<file path="config.mk">
export PLATFORM = ihp-sg13g2
export DESIGN_NAME = td4_fetch_flat
export DESIGN_NICKNAME = d
export VERILOG_FILES = /design/src/rtl/td4_fetch_if.sv /design/src/rtl/td4_fetch.sv /design/src/flat_wrapper.sv
export SDC_FILE = /design/constraint.sdc
export NUM_CORES = 1
export LEC_CHECK = 0
export ABC_AREA = 1
export BUFFER_PORTS_ARGS = -buffer_cell sg13g2_buf_4
export CAP_MARGIN = 15
export CORE_MARGIN = 17
export CORE_UTILIZATION = 40
export CTS_BUF_LIST = sg13g2_buf_8 sg13g2_buf_16
export DETAILED_ROUTE_END_ITERATION = 7
export GPL_TIMING_DRIVEN = 0
export HOLD_SLACK_MARGIN = 0.08
export PLACE_DENSITY = 0.56
export REMOVE_ABC_BUFFERS = 1
export SYNTH_ARGS = -nofsm -noshare
export SYNTH_HDL_FRONTEND = slang
export SYNTH_SLANG_ARGS = --single-unit
</file>
<file path="constraint.sdc">
create_clock -name clk -period 4.5 [get_ports clk]
set_input_delay 0.9 -clock clk [delete_from_list [all_inputs] [get_ports clk]]
set_output_delay 0.9 -clock clk [all_outputs]
set_load 0.01 [all_outputs]
</file>
<file path="src/rtl/td4_fetch_if.sv">
// td4_fetch_if
// Groups the two handshakes around the TD4 fetch stage:
//   - program load port: prog_data/prog_valid/prog_last in, prog_ready out
//   - instruction port : instr_valid/opcode/immediate/pc_out out, instr_ready in
// Modports:
//   master - the side that loads programs and consumes instructions
//   slave  - the fetch stage itself
interface td4_fetch_if;
    logic [7:0] prog_data;
    logic       prog_valid;
    logic       prog_ready;
    logic       prog_last;
    logic       instr_valid;
    logic       instr_ready;
    logic [3:0] opcode;
    logic [3:0] immediate;
    logic [3:0] pc_out;

    modport master (
        output prog_data, prog_valid, prog_last, instr_ready,
        input  prog_ready, instr_valid, opcode, immediate, pc_out
    );

    modport slave (
        input  prog_data, prog_valid, prog_last, instr_ready,
        output prog_ready, instr_valid, opcode, immediate, pc_out
    );
endinterface

</file>
<file path="src/rtl/td4_fetch.sv">
// td4_fetch
// Instruction fetch stage in front of the TD4 CPU datapath. Holds a
// 16 x 8-bit program memory that is filled over a byte-wide valid/ready
// port, then presents opcode/immediate/pc to the CPU and owns the program
// counter, including JMP and JNC (jump when carry is clear) redirection.
//
// Ports:
//   clk, rst  - clock, asynchronous active-high reset
//   bus       - td4_fetch_if.slave (program load + instruction handshakes)
//   run       - leave LOAD without writing, keeping memory contents
//   reload    - return from RUN to LOAD (memory retained)
//   carry_in  - CPU carry flag, sampled on the advance cycle
//   step      - only with TD4_FETCH_STEP_EN: gates instr_valid in RUN so
//               the program can be single-stepped on a board
//   loading   - high while in LOAD
//
// Optional feature macro: TD4_FETCH_STEP_EN (adds the step input).
module td4_fetch #(
    parameter logic [7:0] MEM_INIT = 8'h00,
    parameter logic [3:0] JMP_OP   = 4'b1111,
    parameter logic [3:0] JNC_OP   = 4'b1110
) (
    input  logic       clk,
    input  logic       rst,
    td4_fetch_if.slave bus,
    input  logic       run,
    input  logic       reload,
    input  logic       carry_in,
`ifdef TD4_FETCH_STEP_EN
    input  logic       step,
`endif
    output logic       loading
);

    typedef enum logic [1:0] {
        S_LOAD,
        S_PRIME,
        S_RUN
    } state_t;

    state_t     state_q, state_d;
    logic [3:0] load_addr_q, load_addr_d;
    logic [3:0] pc_q, pc_d;
    logic [7:0] instr_q, instr_d;
    logic [7:0] mem_q [16];
    logic [7:0] mem_d [16];

    logic       fetched_valid;
    logic       accept;
    logic       advance;
    logic [3:0] next_pc;

    // Outputs are driven straight from registers so the CPU sees a clean
    // instruction word for the whole cycle.
    assign fetched_valid  = (state_q == S_RUN);
    assign bus.prog_ready = (state_q == S_LOAD);
    assign loading        = (state_q == S_LOAD);
    assign bus.opcode     = instr_q[7:4];
    assign bus.immediate  = instr_q[3:0];
    assign bus.pc_out     = pc_q;

`ifdef TD4_FETCH_STEP_EN
    assign bus.instr_valid = fetched_valid & step;
`else
    assign bus.instr_valid = fetched_valid;
`endif

    assign accept  = bus.prog_valid & bus.prog_ready;
    assign advance = bus.instr_valid & bus.instr_ready;

    // Branch resolution works on the currently presented instruction, so the
    // target instruction can be loaded on the same edge with no bubble.
    always_comb begin
        next_pc = pc_q + 4'd1;
        if (instr_q[7:4] == JMP_OP) begin
            next_pc = instr_q[3:0];
        end else if ((instr_q[7:4] == JNC_OP) && !carry_in) begin
            next_pc = instr_q[3:0];
        end
    end

    // Next-state logic. reload is checked before advance so a simultaneous
    // advance is dropped and the pc ends at 0.
    always_comb begin
        state_d     = state_q;
        load_addr_d = load_addr_q;
        pc_d        = pc_q;
        instr_d     = instr_q;
        mem_d       = mem_q;
        case (state_q)
            S_LOAD: begin
                if (accept) begin
                    mem_d[load_addr_q] = bus.prog_data;
                    load_addr_d        = load_addr_q + 4'd1;
                    if (bus.prog_last || (load_addr_q == 4'd15) || run) begin
                        state_d     = S_PRIME;
                        load_addr_d = 4'd0;
                    end
                end else if (run) begin
                    state_d     = S_PRIME;
                    load_addr_d = 4'd0;
                end
            end
            S_PRIME: begin
                instr_d = mem_q[0];
                pc_d    = 4'd0;
                state_d = S_RUN;
            end
            S_RUN: begin
                if (reload) begin
                    state_d     = S_LOAD;
                    pc_d        = 4'd0;
                    load_addr_d = 4'd0;
                end else if (advance) begin
                    pc_d    = next_pc;
                    instr_d = mem_q[next_pc];
                end
            end
            default: begin
                state_d = S_LOAD;
            end
        endcase
    end

    // State and memory registers; reset restores every entry to MEM_INIT.
    always_ff @(posedge clk or posedge rst) begin
        if (rst) begin
            state_q     <= S_LOAD;
            load_addr_q <= 4'd0;
            pc_q        <= 4'd0;
            instr_q     <= 8'h00;
            for (int i = 0; i < 16; i++) begin
                mem_q[i] <= MEM_INIT;
            end
        end else begin
            state_q     <= state_d;
            load_addr_q <= load_addr_d;
            pc_q        <= pc_d;
            instr_q     <= instr_d;
            mem_q       <= mem_d;
        end
    end

endmodule

</file>
<file path="src/flat_wrapper.sv">
// flat-port wrapper written by rule: the top's interface ports become plain ports
module td4_fetch_flat 
#(
    parameter logic [7:0] MEM_INIT = 8'h00,
    parameter logic [3:0] JMP_OP   = 4'b1111,
    parameter logic [3:0] JNC_OP   = 4'b1110
)
  (clk, rst, run, reload, carry_in, loading, bus_prog_data, bus_prog_valid, bus_prog_last, bus_instr_ready, bus_prog_ready, bus_instr_valid, bus_opcode, bus_immediate, bus_pc_out);
  td4_fetch_if bus_i ();
  input  logic clk;
  input  logic rst;
  input  logic run;
  input  logic reload;
  input  logic carry_in;
  output logic loading;
  input wire logic [$bits(bus_i.prog_data)-1:0] bus_prog_data;
  input wire logic [$bits(bus_i.prog_valid)-1:0] bus_prog_valid;
  input wire logic [$bits(bus_i.prog_last)-1:0] bus_prog_last;
  input wire logic [$bits(bus_i.instr_ready)-1:0] bus_instr_ready;
  output wire logic [$bits(bus_i.prog_ready)-1:0] bus_prog_ready;
  output wire logic [$bits(bus_i.instr_valid)-1:0] bus_instr_valid;
  output wire logic [$bits(bus_i.opcode)-1:0] bus_opcode;
  output wire logic [$bits(bus_i.immediate)-1:0] bus_immediate;
  output wire logic [$bits(bus_i.pc_out)-1:0] bus_pc_out;
  assign bus_i.prog_data = bus_prog_data;
  assign bus_i.prog_valid = bus_prog_valid;
  assign bus_i.prog_last = bus_prog_last;
  assign bus_i.instr_ready = bus_instr_ready;
  assign bus_prog_ready = bus_i.prog_ready;
  assign bus_instr_valid = bus_i.instr_valid;
  assign bus_opcode = bus_i.opcode;
  assign bus_immediate = bus_i.immediate;
  assign bus_pc_out = bus_i.pc_out;
  td4_fetch #(.MEM_INIT(MEM_INIT), .JMP_OP(JMP_OP), .JNC_OP(JNC_OP)) u_core (.clk(clk), .rst(rst), .bus(bus_i), .run(run), .reload(reload), .carry_in(carry_in), .loading(loading));
endmodule
</file>
==> results of run 1 <==
==> final timing paths <==
kind | start | cells past startpoint | slack, ns | endpoint
max in group asynchronous | rst | 6 | 2.77 | u_core.mem_q[6]
setup reg to reg | u_core.instr_q[6] | 14 | 2.28 | u_core.instr_q[3]
min in group asynchronous | rst | 4 | 1.10 | u_core.mem_q[4]
setup / recovery | carry_in | 15 | 1.92 | u_core.instr_q[3]
hold reg to reg | u_core.state_q[1] | 1 | 0.28 | u_core.state_q[0]
hold / removal | u_core.state_q[1] | 1 | 0.28 | u_core.state_q[0]
==> routing by layer <==
metal / track usage, % / vias up
Metal3: 14.2 / 123
Metal4: 0.0834 / 2
Metal2: 20.9 / 3075
Metal5: 0 / -
Metal1: - / 3305
==> Yosys cell counts (all sizes together), types with 2 or more instances <==
| library cell | number |
|---|---|
| a21oi | 13 |
| and2 | 2 |
| buf | 68 |
| dfrbpq | 146 |
| inv | 43 |
| nand2 | 244 |
| nand2b | 59 |
| nand3 | 142 |
| nor2 | 16 |
| nor2b | 5 |
| nor3 | 3 |
| o21ai | 140 |
| xor2 | 2 |
==> logic make-up (layout without fill, tap and decap cells) <==
family	Yosys count	in the layout	share of synthesized area (%)
buf+inv	111	254	7.58
xor+xnor	3	3	0.322
flops	146	146	53.0
simple gates	472	472	28.7
compound gates	154	154	10.4
==> cells in the final DEF (no fill, tap or decap), drive strengths merged <==
cell type,netlist,final
nand3,142,142
nand4,1,1
o21ai,140,140
xor2,2,2
and2,2,2
a21o,1,1
nor2,16,16
dfrbpq,146,146
nand2,244,244
xnor2,1,1
buf,68,197
a21oi,13,13
nor3,3,3
nor2b,5,5
inv,43,57
nand2b,59,59
==> power by group <==
group          total [uW]  switching, uW  internal, uW
Clock                1540            473          1060
Combinational        1140            735           405
Sequential           2120           83.7          2030
Total                4790           1290          3500
==> metrics by stage <==
stage | hold slack [ns] | power (uW)
2_1_floorplan | 0.249 | 2790
3_3_place_gp | 0.275 | 3180
3_5_place_dp | 0.275 | 3260
4_1_cts | 0.285 | 4800
5_1_grt | 0.295 | 5010
6_report | 0.281 | 4790
==> cell type report <==
| cell class | count | share of cell area [%] |
|---|---|---|
| sequential | 146 | 45.9 |
| clock buffer | 49 | 9.65 |
| multi-input combinational | 629 | 34.2 |
| inverter | 43 | 1.52 |
| clock inverter | 14 | 0.489 |
| timing repair buffer | 148 | 8.29 |
==> sequential cells by signal, indices dropped and copies added (netlist names) <==
signal,cells
u_core.mem_q,128
u_core.bus.pc_out,4
u_core.load_addr_q,4
u_core.state_q,2
u_core.instr_q,8
==> impl_metrics.ini, run 1 <==
[run_status]
status = complete, but fails checks
violations = max-fanout violations

[synth]
syn_area_per_cell_um2 = 15.2
yosysTopAreaCellShare_pct = 53.0
synth.area.top_cells = dfrbpq_1, nand2_1, nand3_1
yosysSeqAreaShare_pct = 53.0
yosysWarnings = 1
synth.largest_area_cell = dfrbpq_1
synth_cells = 886
netlist_area_um2 = 13500
ys_types = 26
ys_ff_latch = 146
synth_ff_type = dfrbpq_1

[timing]
drv_fanout = 1
maxSlewViolCount = 0
layout_min_cycle_time_ns = 2.58
clock.fmax_ghz = 0.387
finalCritPeriodShare_pct = 57.4
timing.final.ws_setup_ns = 1.92
hold_viol = 0
setup_tns_ns = 0
skew_ns = 0.00350
rsz0062_at_grt = no
worst_pin_slew_ns = 0.336
setup_viol = 0
maxSlewHeadroom_pct = 86.6

[routing]
wl_metal3_um = 13600
routed_wl_um = 30600
drc = 0
dr.pass1.iters = 4
dr.first_iter.drc_count = 290
wl_per_cell_um = 29.7
routedLengthmetal2_um = 15900
viasPerCell = 6.32
routed-wl-metal4_um = 982
maxUsedRoutingLayer = Metal5
vias = 6505
ant_nets = 0

[global_routing]
track_usage_pct = 8.62
grt_max_degree = 17
grt_pass1_vias = 6689
grt-ovfl-total = 0
grt_pass1_wl_um = 46600
grt_antenna_before_repair = 0

[critical_path]
required_ns = 4.75
cp_cell_sequence = buf_4 > nand2b_1 > nand2_2 > nand2b_2 > nand2_2 > buf_1 > buf_1 > buf_1 > nand2b_1 > nand3_1 > nand3_1 > nand3_1 > nand3_1 > nand2_1 > nand2_1
critPathMaxFanout = 8
crit_top_cell = nand3_1
worstPathArrival_ns = 2.83
cpMaxStageDelayCell = buf_1
cp-start-kind = primary input
path_buf_inv = 4
max_stage_delay_ns = 0.26
crit_type = primary input to flop
endpoint_kind = flop
cp_top_family = simple AND/OR/NAND/NOR gates

[place]
dp.cells = 966
place.gp.congestion = 0.438
dp_hpwl_um = 22500
placed_cell_area_um2 = 14000
port_buffers = 30
dp_slack_ns = 1.53

[clock_network]
clockRootBuffer = buf_8
cts_setup_buffers = 0
postCtsHoldBufs = 0
cts.sinks = 146
insertion_delay_ns = 0.37
clkTransAtPathRegs_ns = 0.03
numCtsBuffers = 49
cts_tree = built
htreeDepth = 5
cts_resized = 0
clk_path_buf_depth = 3

[cells_and_area]
stdcell_count = 1029
n_fill_cell = 2024
drive_gt1_share_pct = 9.62
fin_nets = 1033
antenna_cells = 0
postLayoutCellArea_um2 = 15600
multiInputGateArea_um2 = 5330
area_delta_synth_final_pct = 15.5
seq_area_um2 = 7150
fin_util_pct = 46.9

[floorplan]
die_area_um2 = 47400
tap_cells = 0
fp.dieH_um = 218
io_pins = 31
start_util_pct = 40.6
dieWidth_um = 218
core_area_um2 = 33300
num_rows = 48

[flow_run]
maxCapViolCount = 0

[power]
power_leakage_uw = 1.18
ir_worst_vdd_mv = 4.75
power_density_nw_per_um2 = 307

[min_path]
min_path_type = flop to flop
Note: power is estimated with default switching activity, not from simulation.
==> run 2: changes to the inputs <==
PLACE_DENSITY = 0.58   (was 0.56)
clock period = 2.13 ns   (was 4.5 ns; I/O delays follow)
==> impl_metrics.ini, run 2 (same netlist as run 1, synthesis figures left out) <==
[run_status]
status = complete, but fails checks
violations = max-fanout violations

[timing]
drv_fanout = 1
rsz0062_at_grt = no
worst_pin_slew_ns = 0.285
finalCritPeriodShare_pct = 91.9
hold_ws_ns = 0.282
hold_viol = 0
layout_min_cycle_time_ns = 1.96
skew_ns = 0.0196
maxSlewViolCount = 0
clock.fmax_ghz = 0.511
maxSlewHeadroom_pct = 88.6
setup_viol = 0

[place]
port_buffers = 30
place.gp.congestion = 0.444
dp_hpwl_um = 22500

[critical_path]
cpMaxStageDelayCell = buf_1
max_stage_delay_ns = 0.22
required_ns = 2.40
worstPathArrival_ns = 2.22
cp_cell_sequence = nand2b_1 > nand2_2 > nand2b_2 > nand2_2 > buf_1 > buf_1 > buf_2 > nand2b_1 > nand3_1 > nand3_1 > nand3_1 > nand3_1 > nand2_1 > nand2_1
cp-start-kind = flop
critPathMaxFanout = 8
rrSetupSlack_ns = 0.17
crit_top_cell = nand3_1
cp_top_family = simple AND/OR/NAND/NOR gates
endpoint_kind = flop
path_buf_inv = 3
crit_type = flop to flop

[routing]
wl_metal3_um = 13800
viasPerCell = 6.39
wl_per_cell_um = 29.6
drc = 0
dr.pass1.iters = 5
dr.first_iter.drc_count = 365
vias = 6610
routed-wl-metal4_um = 1370
ant_nets = 0
routed_wl_um = 30600
routedLengthmetal2_um = 15400

[global_routing]
track_usage_pct = 8.60
grt_pass1_wl_um = 46400
grt_antenna_before_repair = 0
grt-ovfl-total = 0
grt_max_degree = 17
grt_pass1_vias = 6603

[floorplan]
die_area_um2 = 47400
num_rows = 48
start_util_pct = 40.6
tap_cells = 0
dieWidth_um = 218
io_pins = 31
core_area_um2 = 33300
fp.dieH_um = 218

[clock_network]
cts.sinks = 146
numCtsBuffers = 49
postCtsHoldBufs = 0
insertion_delay_ns = 0.38
clk_path_buf_depth = 3
cts_tree = built
clkTransAtPathRegs_ns = 0.02
clockRootBuffer = buf_8
htreeDepth = 5

[cells_and_area]
antenna_cells = 0
mostFrequentLayoutCells = nand2_1, dfrbpq_1, nand3_1, o21ai_1, buf_1
top_register = u_core.mem_q
final_common_cell = nand2_1
fin_util_pct = 47.1
largest_reg_flops = 128
reg.largest.list = u_core.mem_q x128, u_core.instr_q x8
area_delta_synth_final_pct = 16.0
n_fill_cell = 2013
fin_nets = 1039
drive_gt1_share_pct = 10.2

[min_path]
min_path_type = flop to flop

[power]
ir_worst_vdd_mv = 18.6
p_total_uw = 10200
power_leakage_uw = 1.18
power_density_nw_per_um2 = 649

[flow_run]
maxCapViolCount = 0
run 2: cell count changes in the layout (fill, tap and decap cells not counted), sizes merged:
cell / before / now
buf: 197 / 203
run 2: repair_timing:
| action | in CTS | in global routing |
|---|---|---|
| endpoints found under the setup margin | 7 | 8 |
| setup buffers | 1 | 7 |
| gates resized for setup | 4 | 5 |
| pin swaps | 1 | 5 |
run 2: worst paths after layout:
kind                            cells past startpoint                end         startpoint
max in group asynchronous                           7   u_core.mem_q[38]                rst
worst max register to register                     14  u_core.instr_q[4]  u_core.instr_q[4]
worst min register to register                      1  u_core.state_q[0]  u_core.state_q[1]
worst max-delay path                               14  u_core.instr_q[4]  u_core.instr_q[4]
min in group asynchronous                           4   u_core.mem_q[92]                rst
worst min-delay path                                1  u_core.state_q[0]  u_core.state_q[1]
run 2: stage by stage:
stage / cells / cell area (um^2) / worst slack, ns / setup TNS, ns
global placement: 848 / 13200 / -2.18 / -312.82
global route: 1035 / 15700 / 0.00818 / 0
finish: 1035 / 15700 / 0.172 / 0
CTS: 1028 / 15600 / 0.00889 / 0
floorplan: 818 / 12700 / -0.993 / -145.01
detailed placement: 964 / 14000 / -0.402 / -2.50
run 2: report_power, final:
part	internal [uW]	switching [uW]	total, uW
registers	4290	175	4470
logic	884	1560	2440
clock network	2250	1010	3250
total	7420	2740	10200
run 2: layout make-up:
class	count	area [um^2]	area share, %
clock buffers	49	1500	9.60
repair buffers	154	1360	8.67
flip-flops and latches	146	7150	45.7
clock inverters	14	76.2	0.487
multi-input cells	629	5330	34.1
inverters	43	238	1.52
run 2: metal layers:
metal   share of wire (%)  vias to the layer above  GRT usage [%]
Metal5                  0                        -              0
Metal4                4.5                        0          0.195
Metal3                 45                      178           14.1
Metal2                 50                     3117           20.8
Metal1                  -                     3315              -
==> run 3: changes to the inputs <==
PLACE_DENSITY = unset   (was 0.58)
==> impl_metrics.ini, run 3 (same netlist as run 1, synthesis figures left out) <==
[clock_network]
cts_tree = built
htreeDepth = 5
numCtsBuffers = 49
clkTransAtPathRegs_ns = 0.02
postCtsHoldBufs = 0
clk_path_buf_depth = 3
insertion_delay_ns = 0.37
cts.sinks = 146
clockRootBuffer = buf_8

[critical_path]
reg2reg_from = u_core.instr_q[6]
rrSetupSlack_ns = 0.11
cp_cell_sequence = nand2_2 > nor2b_2 > nand2_2 > nand2_2 > nand2_2 > buf_1 > buf_2 > buf_2 > buf_2 > nand2_1 > nand3_1 > nand3_1 > nand3_1 > nand3_1 > nand2_1 > nand2_1
cpMaxStageDelayCell = dfrbpq_1
r2r_end = u_core.instr_q[4]
max_stage_delay_ns = 0.23
critPathMaxFanout = 8
cp-start-kind = flop
crit_type = flop to flop
worstPathArrival_ns = 2.28
endpoint_kind = flop
required_ns = 2.38
reg2regPathDepth = 16

[place]
dp_hpwl_um = 21600
place.gp.congestion = 0.447
port_buffers = 30
placed_cell_area_um2 = 14000

[min_path]
hold_end = u_core.state_q[0]
min_path_type = flop to flop
min_from = u_core.state_q[1]
holdPathStages = 1

[timing]
maxSlewViolCount = 0
setup_tns_ns = 0
worst_pin_slew_ns = 0.276
hold_ws_ns = 0.274
drv_fanout = 1
rsz0062_at_grt = no
finalCritPeriodShare_pct = 95.0
layout_min_cycle_time_ns = 2.02
setup_viol = 0
hold_viol = 0
maxSlewHeadroom_pct = 89.0
clock.fmax_ghz = 0.494
skew_ns = 0.00436

[cells_and_area]
antenna_cells = 0
n_fill_cell = 2005
mostFrequentLayoutCells = nand2_1, dfrbpq_1, nand3_1, o21ai_1, buf_1
largest_reg_flops = 128
reg.largest.list = u_core.mem_q x128, u_core.instr_q x8
area_delta_synth_final_pct = 16.0
seq_area_um2 = 7150
final_common_cell = nand2_1
fin_nets = 1040
postLayoutCellArea_um2 = 15700
top_register = u_core.mem_q
multiInputGateArea_um2 = 5330
drive_gt1_share_pct = 10.2

[routing]
routed_wl_um = 29800
dr.pass1.iters = 4
ant_nets = 0
drc = 0
viasPerCell = 6.36
vias = 6593
dr.first_iter.drc_count = 393
wl_per_cell_um = 28.7

[global_routing]
grt_pass1_vias = 6570
grt_antenna_before_repair = 0
grt_pass1_wl_um = 45700
track_usage_pct = 8.40
grt-ovfl-total = 0
grt_max_degree = 17

[run_status]
violations = max-fanout violations
status = complete, but fails checks

[floorplan]
core_area_um2 = 33300
tap_cells = 0
num_rows = 48
fp.dieH_um = 218
die_area_um2 = 47400
start_util_pct = 40.6
dieWidth_um = 218
io_pins = 31

[power]
power_density_nw_per_um2 = 648
power_leakage_uw = 1.18
ir_worst_vdd_mv = 15.0

[flow_run]
maxCapViolCount = 0
-- run 3: worst max-delay path by stage --
stage | start | cells past startpoint | end
detailed placement | carry_in | 16 | u_core.instr_q[4]
global placement | rst | 2 | u_core.mem_q[22]
floorplan | rst | 1 | u_core.bus.pc_out[0]
finish | u_core.instr_q[6] | 16 | u_core.instr_q[4]
global route | u_core.instr_q[6] | 15 | u_core.instr_q[2]
CTS | u_core.instr_q[4] | 15 | u_core.instr_q[4]
-- run 3: critical path: cells and delay by family (launching register included) --
family                 cells  cell delay [ns]
buffers and inverters      4             0.61
flip-flops                 1             0.23
AND/OR/NAND/NOR           12             1.07
-- run 3: repair_timing --
item | CTS | global route
setup endpoints to repair | 5 | 8
setup buffers | 1 | 3
pin swaps | 1 | 3
gates resized for setup | 1 | 5
-- run 3: metrics by stage --
stage	utilization (%)	setup WS (ns)	instances	total power [uW]
after floorplan	-	-0.993	818	5900
after global placement	39.5	-2.09	848	6680
after detailed placement	42.2	-0.323	969	6870
after CTS	47.0	0.00961	1033	10100
after global routing	47.1	0.00621	1036	10600
final	47.1	0.107	1036	10200
-- run 3: where the power goes --
| part | switching (uW) | total [uW] | internal (uW) |
|---|---|---|---|
| clock | 997 | 3240 | 2250 |
| sequential | 175 | 4470 | 4290 |
| combinational | 1560 | 2440 | 883 |
| total | 2730 | 10200 | 7420 |
-- run 3: cell type report --
class | instances | area share (%)
Clock buffer | 49 | 9.60
Clock inverter | 14 | 0.487
Multi-Input combinational cell | 629 | 34.1
Inverter | 43 | 1.52
Timing Repair Buffer | 155 | 8.68
Sequential cell | 146 | 45.7
-- run 3: layer usage --
metal	GRT usage [%]	wire, um	vias to the layer above
Metal2	20.7	15400	3121
Metal4	0.148	999	2
Metal1	-	-	3315
Metal5	0	19	-
Metal3	13.6	13400	155
